==> src/rtl/spram_fifo_ctrl.sv <==
// FIFO controller for a single-port synchronous RAM with a one-word prefetched output register.
// Reads take priority on the shared port; the output register makes capacity 2**ADDR + 1 words.
module spram_fifo_ctrl #(
  parameter int DATA = 16,
  parameter int ADDR = 5
) (
  input  logic            clk,
  input  logic            rst_n,
  input  logic            wr_valid,
  output logic            wr_ready,
  input  logic [DATA-1:0] wr_data,
  output logic            rd_valid,
  input  logic            rd_ready,
  output logic [DATA-1:0] rd_data,
  output logic            ram_we,
  output logic [ADDR-1:0] ram_addr,
  output logic [DATA-1:0] ram_din,
  input  logic [DATA-1:0] ram_dout,
  output logic [ADDR:0]   count,
  output logic            full,
  output logic            empty
);

  localparam int CW = ADDR + 1;
  localparam logic [ADDR:0] DEPTH = CW'(1 << ADDR);

  logic [ADDR-1:0] wr_ptr;
  logic [ADDR-1:0] rd_ptr;
  logic [ADDR:0]   mcount;
  logic            rd_pend;
  logic            rd_issue;
  logic            wr_acc;

  function automatic logic [ADDR:0] total_words(input logic [ADDR:0] m, input logic p,
                                                input logic v);
    return m + CW'(p) + CW'(v);
  endfunction

  // Port arbitration: at most one RAM access per cycle, reads first.
  // rd_pend blocks back-to-back reads so writes always get every other cycle.
  always_comb begin
    rd_issue = (mcount != '0) && !rd_pend && (!rd_valid || rd_ready);
    wr_ready = !rd_issue && (mcount != DEPTH);
    wr_acc   = wr_valid && wr_ready;
    ram_we   = wr_acc;
    ram_addr = wr_acc ? wr_ptr : rd_ptr;
    ram_din  = wr_data;
    full     = (mcount == DEPTH);
    count    = total_words(mcount, rd_pend, rd_valid);
    empty    = (count == '0);
  end

  // Stage 0: pointer and RAM occupancy bookkeeping on the issuing cycle.
  always_ff @(posedge clk or negedge rst_n) begin
    if (!rst_n) begin
      wr_ptr  <= '0;
      rd_ptr  <= '0;
      mcount  <= '0;
      rd_pend <= 1'b0;
    end else begin
      rd_pend <= rd_issue;
      if (rd_issue) begin
        rd_ptr <= rd_ptr + ADDR'(1);
        mcount <= mcount - CW'(1);
      end else if (wr_acc) begin
        wr_ptr <= wr_ptr + ADDR'(1);
        mcount <= mcount + CW'(1);
      end
    end
  end

  // Stage 1: RAM read data lands in the output register one cycle after issue.
  // The slot is guaranteed free here because issue required it to be empty or draining.
  always_ff @(posedge clk or negedge rst_n) begin
    if (!rst_n) begin
      rd_valid <= 1'b0;
      rd_data  <= '0;
    end else if (rd_pend) begin
      rd_valid <= 1'b1;
      rd_data  <= ram_dout;
    end else if (rd_valid && rd_ready) begin
      rd_valid <= 1'b0;
    end
  end

endmodule

==> config.mk <==
export PLATFORM = asap7
export DESIGN_NAME = spram_fifo_ctrl
export DESIGN_NICKNAME = d
export VERILOG_FILES = /design/src/rtl/spram_fifo_ctrl.sv
export SDC_FILE = /design/constraint.sdc
export NUM_CORES = 1
export LEC_CHECK = 0
export ABC_AREA = 1
export BUFFER_PORTS_ARGS = -buffer_cell BUFx2_ASAP7_75t_R
export CAP_MARGIN = 30
export CORE_ASPECT_RATIO = 0.9
export CORE_UTILIZATION = 55
export CORNER = TC
export CTS_CLUSTER_DIAMETER = 30
export DETAILED_ROUTE_END_ITERATION = 10
export PLACE_DENSITY = 0.87
export SYNTH_ARGS = -nofsm -noshare
export SYNTH_HDL_FRONTEND = slang
export SYNTH_SLANG_ARGS = --single-unit
==> constraint.sdc <==
# times in ps, capacitances in fF
create_clock -name clk -period 1040 [get_ports clk]
set_input_delay 156 -clock clk [delete_from_list [all_inputs] [get_ports clk]]
set_output_delay 156 -clock clk [all_outputs]
set_load 5 [all_outputs]
Yosys cells after proc, flatten, opt, wreduce, memory -nomap -nowiden
Index checks and enable logic that the tools add are counted.
{"block": "op_classes", "n_reduce_logical": 14, "muxes": 5, "addsub": 6, "eq_ne": 2, "bitwise_logic": 1}
{"cell": "$add 6x1->6", "n": 2}
{"cell": "$mux 6", "n": 2}
{"cell": "$add 5x1->5 const B", "n": 2}
{"cell": "$add 6x1->6 const B", "n": 1}
{"cell": "$eq 6x6->1 const B", "n": 1}
{"cell": "$logic_not 6->1", "n": 1}
{"cell": "$ne 6x6->1 const B", "n": 1}
{"cell": "$reduce_bool 6->1", "n": 1}
{"cell": "$sub 6x1->6 const B", "n": 1}
{"cell": "$logic_and 1x1->1", "n": 5}
{"cell": "$mux 5", "n": 1}
{"cell": "$reduce_bool 2->1", "n": 2}
{"cell": "$logic_not 1->1", "n": 3}
{"cell": "$mux 1", "n": 2}
{"cell": "$reduce_and 2->1", "n": 1}
{"cell": "$logic_or 1x1->1", "n": 1}
{"cell": "$not 1->1", "n": 1}
{"block": "word_totals", "register_bits": 34, "word_cells": 34, "in_bits": 36, "out_inout_bits": 48}

Depth between registers and ports, before layout
Gate-level depths: netlist of run 1.
{"block": "depth", "ltp_word": 8, "depth_mapped": 12}

Worst setup path before layout of run 1
Ideal clock, no wire load.
{"block": "synth_timing", "path_type": "input -> output", "from": "in rd_ready", "to": "out ram_addr[3]", "path_slack_ps": 527.7, "arrival_time_ps": 356.3, "n_path_buf": 0, "path_stages": 7, "required_time_ps": 884.0, "cell_sequence": "OAI21x1 AOI21x1 NOR2x2 AND2x4 INVx4 NOR2x1 AO21x1"}
{"block": "synth_between", "elab_chain_cells": 6}
{"element": "from (decl)", "line_no": "13", "rtl": "input logic rd_ready,"}
{"element": "$logic_or 1x1->1", "line_no": "42", "rtl": "rd_issue = (mcount != '0) && !rd_pend && (!rd_valid || rd_ready);"}
{"element": "$logic_and 1x1->1", "line_no": "42"}
{"element": "$logic_not 1->1", "line_no": "43", "rtl": "wr_ready = !rd_issue && (mcount != DEPTH);"}
{"element": "$logic_and 1x1->1", "line_no": "43"}
{"element": "net wr_ready", "line_no": "10", "rtl": "output logic wr_ready,"}
{"element": "$logic_and 1x1->1", "line_no": "44", "rtl": "wr_acc = wr_valid && wr_ready;"}
{"element": "net ram_we", "line_no": "15", "rtl": "output logic ram_we,"}
{"element": "$mux 5", "line_no": "46", "rtl": "ram_addr = wr_acc ? wr_ptr : rd_ptr;"}
{"element": "to (decl)", "line_no": "16", "rtl": "output logic [ADDR-1:0] ram_addr,"}
The timed path passes the listed nets, and every way through them passes these cells.

Worst setup path after layout of run 1
{"block": "layout_timing", "from": "reg rd_pend", "to": "out empty"}
{"block": "layout_between", "elab_chain_cells": 3}
{"element": "from (decl)", "line_no": "30", "rtl": "logic rd_pend;"}
{"element": "from (signal assigned)", "line_no": "61", "rtl": "rd_pend <= rd_issue;"}
{"element": "$add 6x1->6 (2 in series)", "line_no": "36", "rtl": "return m + CW'(p) + CW'(v);"}
{"element": "$logic_not 6->1", "line_no": "50", "rtl": "empty = (count == '0);"}
{"element": "to (decl)", "line_no": "21", "rtl": "output logic empty"}
No other way between the ends.

==> impl_metrics.csv, run 1 <==
group,metric,value,unit
setup_path,crit_chain,"INVx1 > BUFx3 > FAx1 > NOR2x1 > NAND2x1 > NOR2x1 > XOR2x2 > OR5x1 > NOR2x1 > BUFx2",
cells_and_area,drive_gt1_share,31.53,%
cells_and_area,final_cell_mix,"BUFx2 (56), INVx1 (37), DFFASRHQNx1 (34), TIEHIx1 (34), NOR2x1 (29)",
setup_path,cpPeakStageDelay,70,ps
timing,fin_setup_tns,0,ps
clock_network,cts_tree,"done",
detailed_routing,firstDrtPassIters,4,
placed_design,dp_cells,336,
global_route,grt-ovfl-total,0,
synth,synth.avg_cell_area,0.1357,µm²
setup_path,critPathBufInv,3,
placed_design,hpwlAfterDp,404.6,µm
clock_network,ctsLongestPathBuffers,2,
setup_path,crit_family,"simple AND/OR/NAND/NOR gates",
detailed_routing,wire_per_inst,1.496,µm
run_status,status,"finished, final reports clean",
die,initial_core_util,57.92,%
synth,async_flop_share,100.0,%
timing,slew_headroom,53.73,%
timing,rsz0062_at_grt,"no",
global_route,grtUsageTotal,7.459,%
die,rows,25,
detailed_routing,ant_nets,0,
die,io_pins,84,
clock_network,clk_pin_slew,36,ps
timing,finalSetupViolCount,0,
setup_path,worst-setup-path-type,"flip-flop to output port",
synth,synth.cell_area,30.40,µm²
die,die_h,9.052,µm
cells_and_area,fin_nets,331,
die,die_w,9.836,µm
clock_network,cts-resized-gates,0,
die,die_area,89.04,µm²
die,core,52.49,µm²
timing,fin_crit,591.4,ps
setup_path,worstPathRequired,884,ps
timing,min_period_over_period,56.86,%
placed_design,io_buffers,51,
detailed_routing,viasPerCell,5.783,
clock_network,clock-root-buffer,"BUFx2",
cells_and_area,layout_commonest_cell,"BUFx2",
timing,finalClockSkew,5.143,ps
detailed_routing,drt_wl_total,516,µm
clock_network,clock_latency,53,ps
setup_path,cp_common_cell,"NOR2x1",
synth,yosys.cell_types.count,31,
global_route,grt_max_degree,35,
timing,finalMaxSlewViolations,0,
synth,synthCells,224,
job,cap_violations,0,
detailed_routing,first_iter_violations,18,
min_path,hp-class,"flip-flop to flip-flop",
clock_network,hold_buffers,0,
power,power_density,9082,nW/µm²
cells_and_area,syn2layout_area_growth,18.56,%
timing,worstMarginPinSlew,148.1,ps
setup_path,worst-path-max-fanout,33,
placed_design,post_dp_cell_area,35.23,µm²
synth,ys_seq_area_share,42.40,%
timing,fmax,1691,MHz
setup_path,cp_slowest_cell,"DFFASRHQNx1",
placed_design,place_congestion,0.5112,
setup_path,critPathCaptureType,"output port",
setup_path,cp.arrival,435,ps
cells_and_area,design_area,36.04,µm²
power,p_leak,21.66,nW
cells_and_area,fin_cells,345,
detailed_routing,drc,0,
synth,synthFlopType,"DFFASRHQNx1",
synth,synth_warnings,1,
power,vdd_drop_max,0.001900,V
clock_network,numClockSinks,34,
setup_path,cp-start-kind,"flip-flop",
clock_network,cts_inserted_buffers,5,
clock_network,cts_setup_buffers,0,
global_route,grt_pass1_vias,1884,
cells_and_area,final_util,68.67,%
timing,hold_viol,0,
global_route,grt_pass1_wl,845,µm
synth,synth-seq-cells,34,
cells_and_area,antenna_cells,0,
detailed_routing,vias,1995,
clock_network,cts_max_level,2,
[area by class of cell]
cell class	count	area, µm²
well taps	50	1.458
flip-flops and latches	34	12.89
inverters	40	1.837
tie cells	34	1.487
clock buffers	5	0.3645
clock inverters	3	0.2479
multi-input cells	126	13.75
fillers	282	16.45
repair buffers	53	4.010
[cell usage after synthesis (3+ instances only)]
library cell  number  area [µm²]
AND3x1             4      0.3499
AO21x1            27       2.362
AOI21x1            5      0.5832
BUFx2             19       1.385
DFFASRHQNx1       34       12.89
INVx1             37       1.618
NAND2x1           12       1.050
NOR2x1            29       2.537
OAI21x1           11       1.283
OR3x1              3      0.2624
XOR2x2            20       3.208
[sequential cells by signal, summed over array words and instances (netlist names)]
| name | cells |
|---|---|
| rd_data | 16 |
| mcount | 6 |
| rd_ptr | 5 |
| wr_ptr | 5 |
| rd_pend | 1 |
| rd_valid | 1 |
[power by group]
part           switching, mW  leakage (nW)  total, mW  internal (mW)
clock                 0.0146         0.622     0.0209        0.00633
combinational          0.125          15.1      0.218         0.0926
sequential            0.0203          5.94     0.0887         0.0684
[metal layers]
layer	track usage [%]	routed length (µm)	part of all wire, %
M7	0	0	0
M6	0.1462	0	0
M5	2.381	21	4.1
M4	2.933	57	11
M3	14.25	243	47
M2	16.88	194	38
[final timing paths]
check / from / end / slack (ps) / depth (start not counted)
setup reg to reg: mcount[1] / mcount[1] / 667 / 9
max in group asynchronous: rst_n / wr_ptr[1] / 884 / 1
hold / removal: rd_pend / rd_valid / 64 / 1
setup / recovery: rd_pend / empty / 449 / 10
min in group asynchronous: rst_n / rd_data[1] / 122 / 1
hold reg to reg: rd_pend / rd_valid / 64 / 1
[per-stage QoR]
step           hold slack, ps  worst slack, ps  power (mW)
3_5_place_dp            66.85            450.5      0.3062
5_1_grt                 66.01            436.9      0.3391
2_1_floorplan           62.49            527.7      0.2746
6_report                63.97            448.6      0.3273
4_1_cts                 62.92            431.9      0.3267
3_3_place_gp            65.11            457.8      0.3023
[kinds of logic after synthesis]
family	synth area share, %
compound gates	15.16
simple gates	17.31
xor+xnor	11.65
other cells	0.1439
fa+ha+maj	1.103
buf+inv	12.23
flops	42.40
Power figures use the tool's default switching activity.
==> run 2, diff against run 1 <==
Settings changed: ABC_AREA 1 to 0, CORE_UTILIZATION 55 to 51, PLACE_DENSITY 0.87 to 0.82.
Clock period 1040 ps to 550 ps, I/O delays scaled along.
==> run 2 against run 1 <==
  * Die area increased by 0.89%
  * First-iteration DRC count grew to 3.0 times the previous value
  * Hold slack worse by 22 ps
  * Synthesized cell count decreased by 11%
  * Clock power grew 86%
  * Sequential power rose by 91%
  * Non-clock buffer count stayed put
  * Total power increased by 68%
  * Final area fell by 6.4%
==> impl_metrics.csv, run 2 <==
group,metric,value,unit
job,cap_violations,0,
detailed_routing,first_iter_violations,54,
clock_network,cts_setup_buffers,0,
clock_network,ctsLongestPathBuffers,2,
global_route,grt_pass1_wl,792,µm
detailed_routing,firstDrtPassIters,2,
power,vdd_drop_max,0.002729,V
die,core,52.85,µm²
power,pwr-share-clk,7.1,%
detailed_routing,viasPerCell,6.060,
setup_path,worstPathRequired,468,ps
synth,synth-seq-cells,34,
cells_and_area,antenna_cells,0,
synth,synth_top_area_cell,"DFFASRHQNx1",
synth,synth_top_cells_by_area,"DFFASRHQNx1 (45%), AND2x2 (7.7%), AO21x1 (6.8%)",
detailed_routing,vias,1933,
setup_path,rr_startpoint,"mcount[3]",
cells_and_area,largestRegisters,"rd_data (16), mcount (6)",
die,initial_core_util,53.93,%
die,rows,25,
die,io_pins,84,
global_route,grtUsageTotal,7.005,%
die,die_h,9.092,µm
cells_and_area,largest_reg_flops,16,
synth,synth.most_common_cell,"DFFASRHQNx1",
power,power_switching,0.2497,mW
power,power_density,16260,nW/µm²
timing,finalMaxSlewViolations,0,
placed_design,place_congestion,0.5049,
cells_and_area,largest-register,"rd_data",
timing,min_period_over_period,94.00,%
synth,synth_warnings,1,
clock_network,cts-resized-gates,0,
setup_path,reg2reg_depth,7,
detailed_routing,drt_wl_total,498,µm
synth,synthFlopType,"DFFASRHQNx1",
clock_network,cts_inserted_buffers,5,
timing,fin_setup_tns,0,ps
power,internal_power,0.2990,mW
global_route,grt-ovfl-total,0,
clock_network,clock-root-buffer,"BUFx2",
timing,finalClockSkew,6.084,ps
setup_path,worst-path-max-fanout,11,
min_path,min_to,"rd_data[11]",
run_status,status,"finished, final reports clean",
cells_and_area,final_cell_mix,"BUFx2 (56), DFFASRHQNx1 (34), TIEHIx1 (34), INVx1 (25), AND2x2 (25)",
clock_network,hold_buffers,0,
cells_and_area,fin_nets,305,
die,die_w,9.880,µm
cells_and_area,drive_gt1_share,43.49,%
synth,yosys.cell_types.count,32,
timing,fmax,1934,MHz
setup_path,r2r_setup_slack,165,ps
synth,synth.avg_cell_area,0.1425,µm²
clock_network,clk_pin_slew,36,ps
clock_network,numClockSinks,34,
synth,synth.cell_area,28.50,µm²
setup_path,critPathCaptureType,"output port",
min_path,hold_path_startpoint,"ram_dout[11]",
setup_path,cp.arrival,435,ps
detailed_routing,wire_per_inst,1.561,µm
placed_design,hpwlAfterDp,380.1,µm
timing,worstMarginPinSlew,150.5,ps
cells_and_area,fillers,289,
synth,async_flop_share,100.0,%
min_path,hold_path_depth,2,
power,p_comb_share,62.1,%
setup_path,worst-setup-path-type,"flip-flop to output port",
setup_path,cp-start-kind,"flip-flop",
power,seqPwrFrac,30.9,%
cells_and_area,layout_commonest_cell,"BUFx2",
synth,ys_seq_area_share,45.22,%
placed_design,io_buffers,51,
detailed_routing,drc,0,
die,die_area,89.83,µm²
timing,fin_crit,517.0,ps
power,p_leak,21.31,nW
setup_path,r2r_end,"mcount[2]",
synth,synthCells,200,
synth,synth_top_area_share,45.22,%
min_path,hp-class,"input port to flip-flop",
timing,finalSetupViolCount,0,
clock_network,cts_max_level,2,
synth,synth.top_cells.by_count,"DFFASRHQNx1 (34), AND2x2 (25), INVx1 (25)",
clock_network,cts_tree,"done",
detailed_routing,ant_nets,0,
global_route,grt_max_degree,35,
timing,rsz0062_at_grt,"no",
power,total_power,0.5487,mW
timing,hold_viol,0,
global_route,grt_pass1_vias,1779,
cells_and_area,syn2layout_area_growth,18.41,%
timing,slew_headroom,52.98,%
power,switching_share,45.50,%
clock_network,clock_latency,53,ps
run 2: changes by cell type in the layout (fill, tap and decap cells not counted), moves of 3 or more:
cell	delta
AND2x2	+24
NOR2x1	-24
INVx1	-12
XOR2x2	-12
OAI21x1	-9
XNOR2x2	+8
NAND2x1	-7
AO21x1	-5
OR3x1	+4
AND4x1	+3
OA21x2	+3
run 2: power groups by stage:
stage	registers (mW)	logic, mW	clock network [mW]
6_report	0.169	0.341	0.0389
3_3_place_gp	0.171	0.338	0
4_1_cts	0.169	0.342	0.0396
2_1_floorplan	0.157	0.303	0
5_1_grt	0.172	0.353	0.0418
3_5_place_dp	0.172	0.341	0
run 2: metrics by stage:
stage	hold WS, ps	instances	area [µm²]	worst slack (ps)	utilization (%)
floorplan	61.34	233	29.95	99.80	-
global placement	74.42	311	33.14	103.2	62.70
detailed placement	73.90	311	33.14	99.67	62.70
CTS	40.47	319	33.75	35.17	63.86
global route	36.90	319	33.75	19.28	63.86
finish	41.80	319	33.75	32.98	63.86
run 2: per-layer routing:
layer / global-route usage (%) / wire [µm] / vias up
M1: - / - / 717
M2: 14.67 / 181 / 1036
M3: 13.92 / 233 / 126
M4: 3.069 / 61 / 42
M5: 2.315 / 21 / 12
M6: 0.4386 / 1 / 0
M7: 0 / 0 / -
run 2: worst max-delay path: stages (launching register included):
cell and delay [ps]:
DFFASRHQNx1 99, AND5x2 56, AO21x2 36, INVx4 14, OR3x1 64, INVx3 36, AND2x2 30, AOI21x1 9
BUFx2 31
run 2: cell families after synthesis:
family	count (synthesis)	share of synthesized area (%)
AND/OR/NAND/NOR	53	17.44
XOR/XNOR	18	10.18
AO/OA/AOI/OAI	40	13.96
flip-flops	34	45.22
buffers and inverters	53	12.33
other	1	0.1535
adder cells (fa/ha/maj)	1	0.7161
run 2: worst max path at each step:
stage | slack, ps | start | endpoint
floorplan | 100 | rd_pend | empty
global placement | 103 | rd_ready | ram_addr[2]
detailed placement | 100 | rd_ready | ram_addr[2]
CTS | 35 | mcount[3] | ram_addr[2]
global route | 19 | mcount[3] | ram_addr[2]
finish | 33 | mcount[3] | ram_addr[2]
run 2: layout make-up:
type                            instances  area (µm²)  area share (%)
Sequential cell                        34       12.89           38.19
Clock inverter                          3      0.2479          0.7343
Inverter                               28       1.356           4.017
Multi-Input combinational cell        112       12.06           35.72
Clock buffer                            5      0.3645           1.080
Tie cell                               34       1.487           4.406
Timing Repair Buffer                   53       3.893           11.53
Tap cell                               50       1.458           4.320
==> run 3, diff against run 2 <==
==> constraint.sdc (replaced) <==
# times in ps, capacitances in fF
create_clock -name clk -period 550 [get_ports clk]
set_input_delay 110 -clock clk [delete_from_list [all_inputs] [get_ports clk]]
set_output_delay 110 -clock clk [all_outputs]
set_load 5 [all_outputs]
==> run 3 against run 2 <==
  * Largest cell class unchanged
  * Clock-buffer cell count increased by 1
  * Core utilization increased by 0.47 points
  * Routed wire length decreased by 3.2%
  * Maximum frequency up 3.9%
==> impl_metrics.csv, run 3 (synthesis gave the netlist of run 2 again) <==
group,metric,value,unit
run_status,status,"finished, final reports clean",
detailed_routing,viasPerCell,5.947,
die,core,52.85,µm²
cells_and_area,final_cell_mix,"BUFx2 (56), DFFASRHQNx1 (34), TIEHIx1 (34), INVx1 (25), AND2x2 (25)",
global_route,grt-ovfl-total,0,
clock_network,numClockSinks,34,
timing,hold_viol,0,
setup_path,critPathCaptureType,"output port",
setup_path,crit_chain,"AND5x2 > AO21x2 > INVx4 > OR3x1 > INVx3 > AND2x2 > AOI21x1 > BUFx2",
cells_and_area,largest-register,"rd_data",
timing,fin_setup_tns,0,ps
timing,fin_ws,52.32,ps
global_route,grt_pass1_wl,794,µm
job,cap_violations,0,
cells_and_area,layout_commonest_cell,"BUFx2",
clock_network,hold_buffers,0,
timing,fin_crit,497.7,ps
min_path,hp-class,"input port to flip-flop",
clock_network,clock-root-buffer,"BUFx2",
clock_network,cts_inserted_buffers,5,
die,rows,25,
setup_path,cp-start-kind,"flip-flop",
detailed_routing,firstDrtPassIters,3,
timing,worstMarginPinSlew,145.9,ps
cells_and_area,largestRegisters,"rd_data (16), mcount (6)",
setup_path,worstPathRequired,440,ps
timing,fmax,2009,MHz
detailed_routing,m3_length,201,µm
detailed_routing,wl_m2,199,µm
die,die_area,89.83,µm²
setup_path,cp_slowest_cell,"DFFASRHQNx1",
placed_design,io_buffers,51,
detailed_routing,drt_wl_total,482,µm
clock_network,cts_max_level,2,
min_path,hold_path_startpoint,"ram_dout[4]",
die,io_pins,84,
timing,slew_headroom,54.42,%
die,initial_core_util,53.93,%
die,die_w,9.880,µm
clock_network,ctsLongestPathBuffers,2,
setup_path,rr_startpoint,"mcount[3]",
timing,min_period_over_period,90.49,%
power,vdd_drop_max,0.003022,V
placed_design,place_ws,91.51,ps
clock_network,clock_latency,51,ps
cells_and_area,largest_reg_flops,16,
setup_path,crit_start,"mcount[3]",
setup_path,cpPeakStageDelay,100,ps
detailed_routing,ant_nets,0,
cells_and_area,fillers,287,
clock_network,cts-resized-gates,0,
placed_design,post_dp_cell_area,33.32,µm²
global_route,grt_max_degree,35,
power,power_density,16260,nW/µm²
setup_path,worst-path-max-fanout,11,
cells_and_area,fin_nets,307,
cells_and_area,syn2layout_area_growth,19.28,%
cells_and_area,drive_gt1_share,43.91,%
placed_design,hpwlAfterDp,363.8,µm
clock_network,cts_tree,"done",
global_route,grt_pass1_vias,1756,
global_route,grtUsageTotal,6.855,%
detailed_routing,vias,1909,
power,p_leak,21.65,nW
detailed_routing,wire_per_inst,1.502,µm
clock_network,cts_setup_buffers,0,
power,total_power,0.5527,mW
timing,finalSetupViolCount,0,
setup_path,critPathBufInv,3,
timing,finalMaxSlewViolations,0,
placed_design,place_congestion,0.5106,
detailed_routing,first_iter_violations,28,
die,die_h,9.092,µm
setup_path,crit_family,"simple AND/OR/NAND/NOR gates",
timing,finalClockSkew,4.553,ps
timing,rsz0062_at_grt,"no",
cells_and_area,design_area,34.00,µm²
setup_path,worst-setup-path-type,"flip-flop to output port",
clock_network,clk_pin_slew,33,ps
detailed_routing,drc,0,
cells_and_area,antenna_cells,0,
detailed_routing,dr_wl_m4,56,µm
setup_path,cp.arrival,388,ps
## run 3: layout make-up
cell class,count,area (µm²),share of cell area (%)
Sequential cell,34,12.89,37.91
Clock buffer,6,0.5395,1.587
Clock inverter,2,0.1458,0.4288
Tie cell,34,1.487,4.374
Inverter,28,1.356,3.988
Multi-Input combinational cell,112,12.06,35.46
Timing Repair Buffer,55,4.068,11.96
Tap cell,50,1.458,4.288
## run 3: metal layers
metal  part of all wire (%)  global-route usage (%)
M5                      5.0                   2.217
M3                       42                   12.17
M4                       12                   2.527
M7                        0                       0
M6                     0.21                  0.4386
M2                       41                   16.47
## run 3: worst reg2reg max path, delay by kind of cell (launching register included)
family | cells | stage delay, ps
and+or+nand+nor | 3 | 149
DFF | 1 | 100
buffers and inverters | 2 | 47
AOI/OAI and AO/OA | 1 | 36
xor gates and xnor gates | 1 | 35
## run 3: per-stage QoR
stage | hold WS, ps | utilization [%] | std cells
finish | 71.67 | 64.33 | 321
global route | 67.73 | 64.33 | 321
CTS | 70.36 | 64.33 | 321
detailed placement | 74.86 | 63.03 | 313
global placement | 73.90 | 63.03 | 313
floorplan | 71.63 | - | 233
## run 3: worst paths after layout
path                          endpoint  slack (ps)  cells after the start
setup / recovery           ram_addr[0]          52                      8
hold / removal              rd_data[4]          72                      2
setup reg to reg             wr_ptr[4]         166                      7
hold reg to reg              wr_ptr[4]          72                      1
max in group asynchronous    rd_ptr[2]         440                      1
min in group asynchronous   rd_data[5]          80                      1
## run 3: report_power, final
group          total, mW  switching (mW)  leakage (nW)  internal [mW]
combinational      0.343           0.184          14.9          0.159
sequential         0.167          0.0367          6.01          0.130
clock             0.0422          0.0253         0.733         0.0168
total              0.553           0.246          21.6          0.306
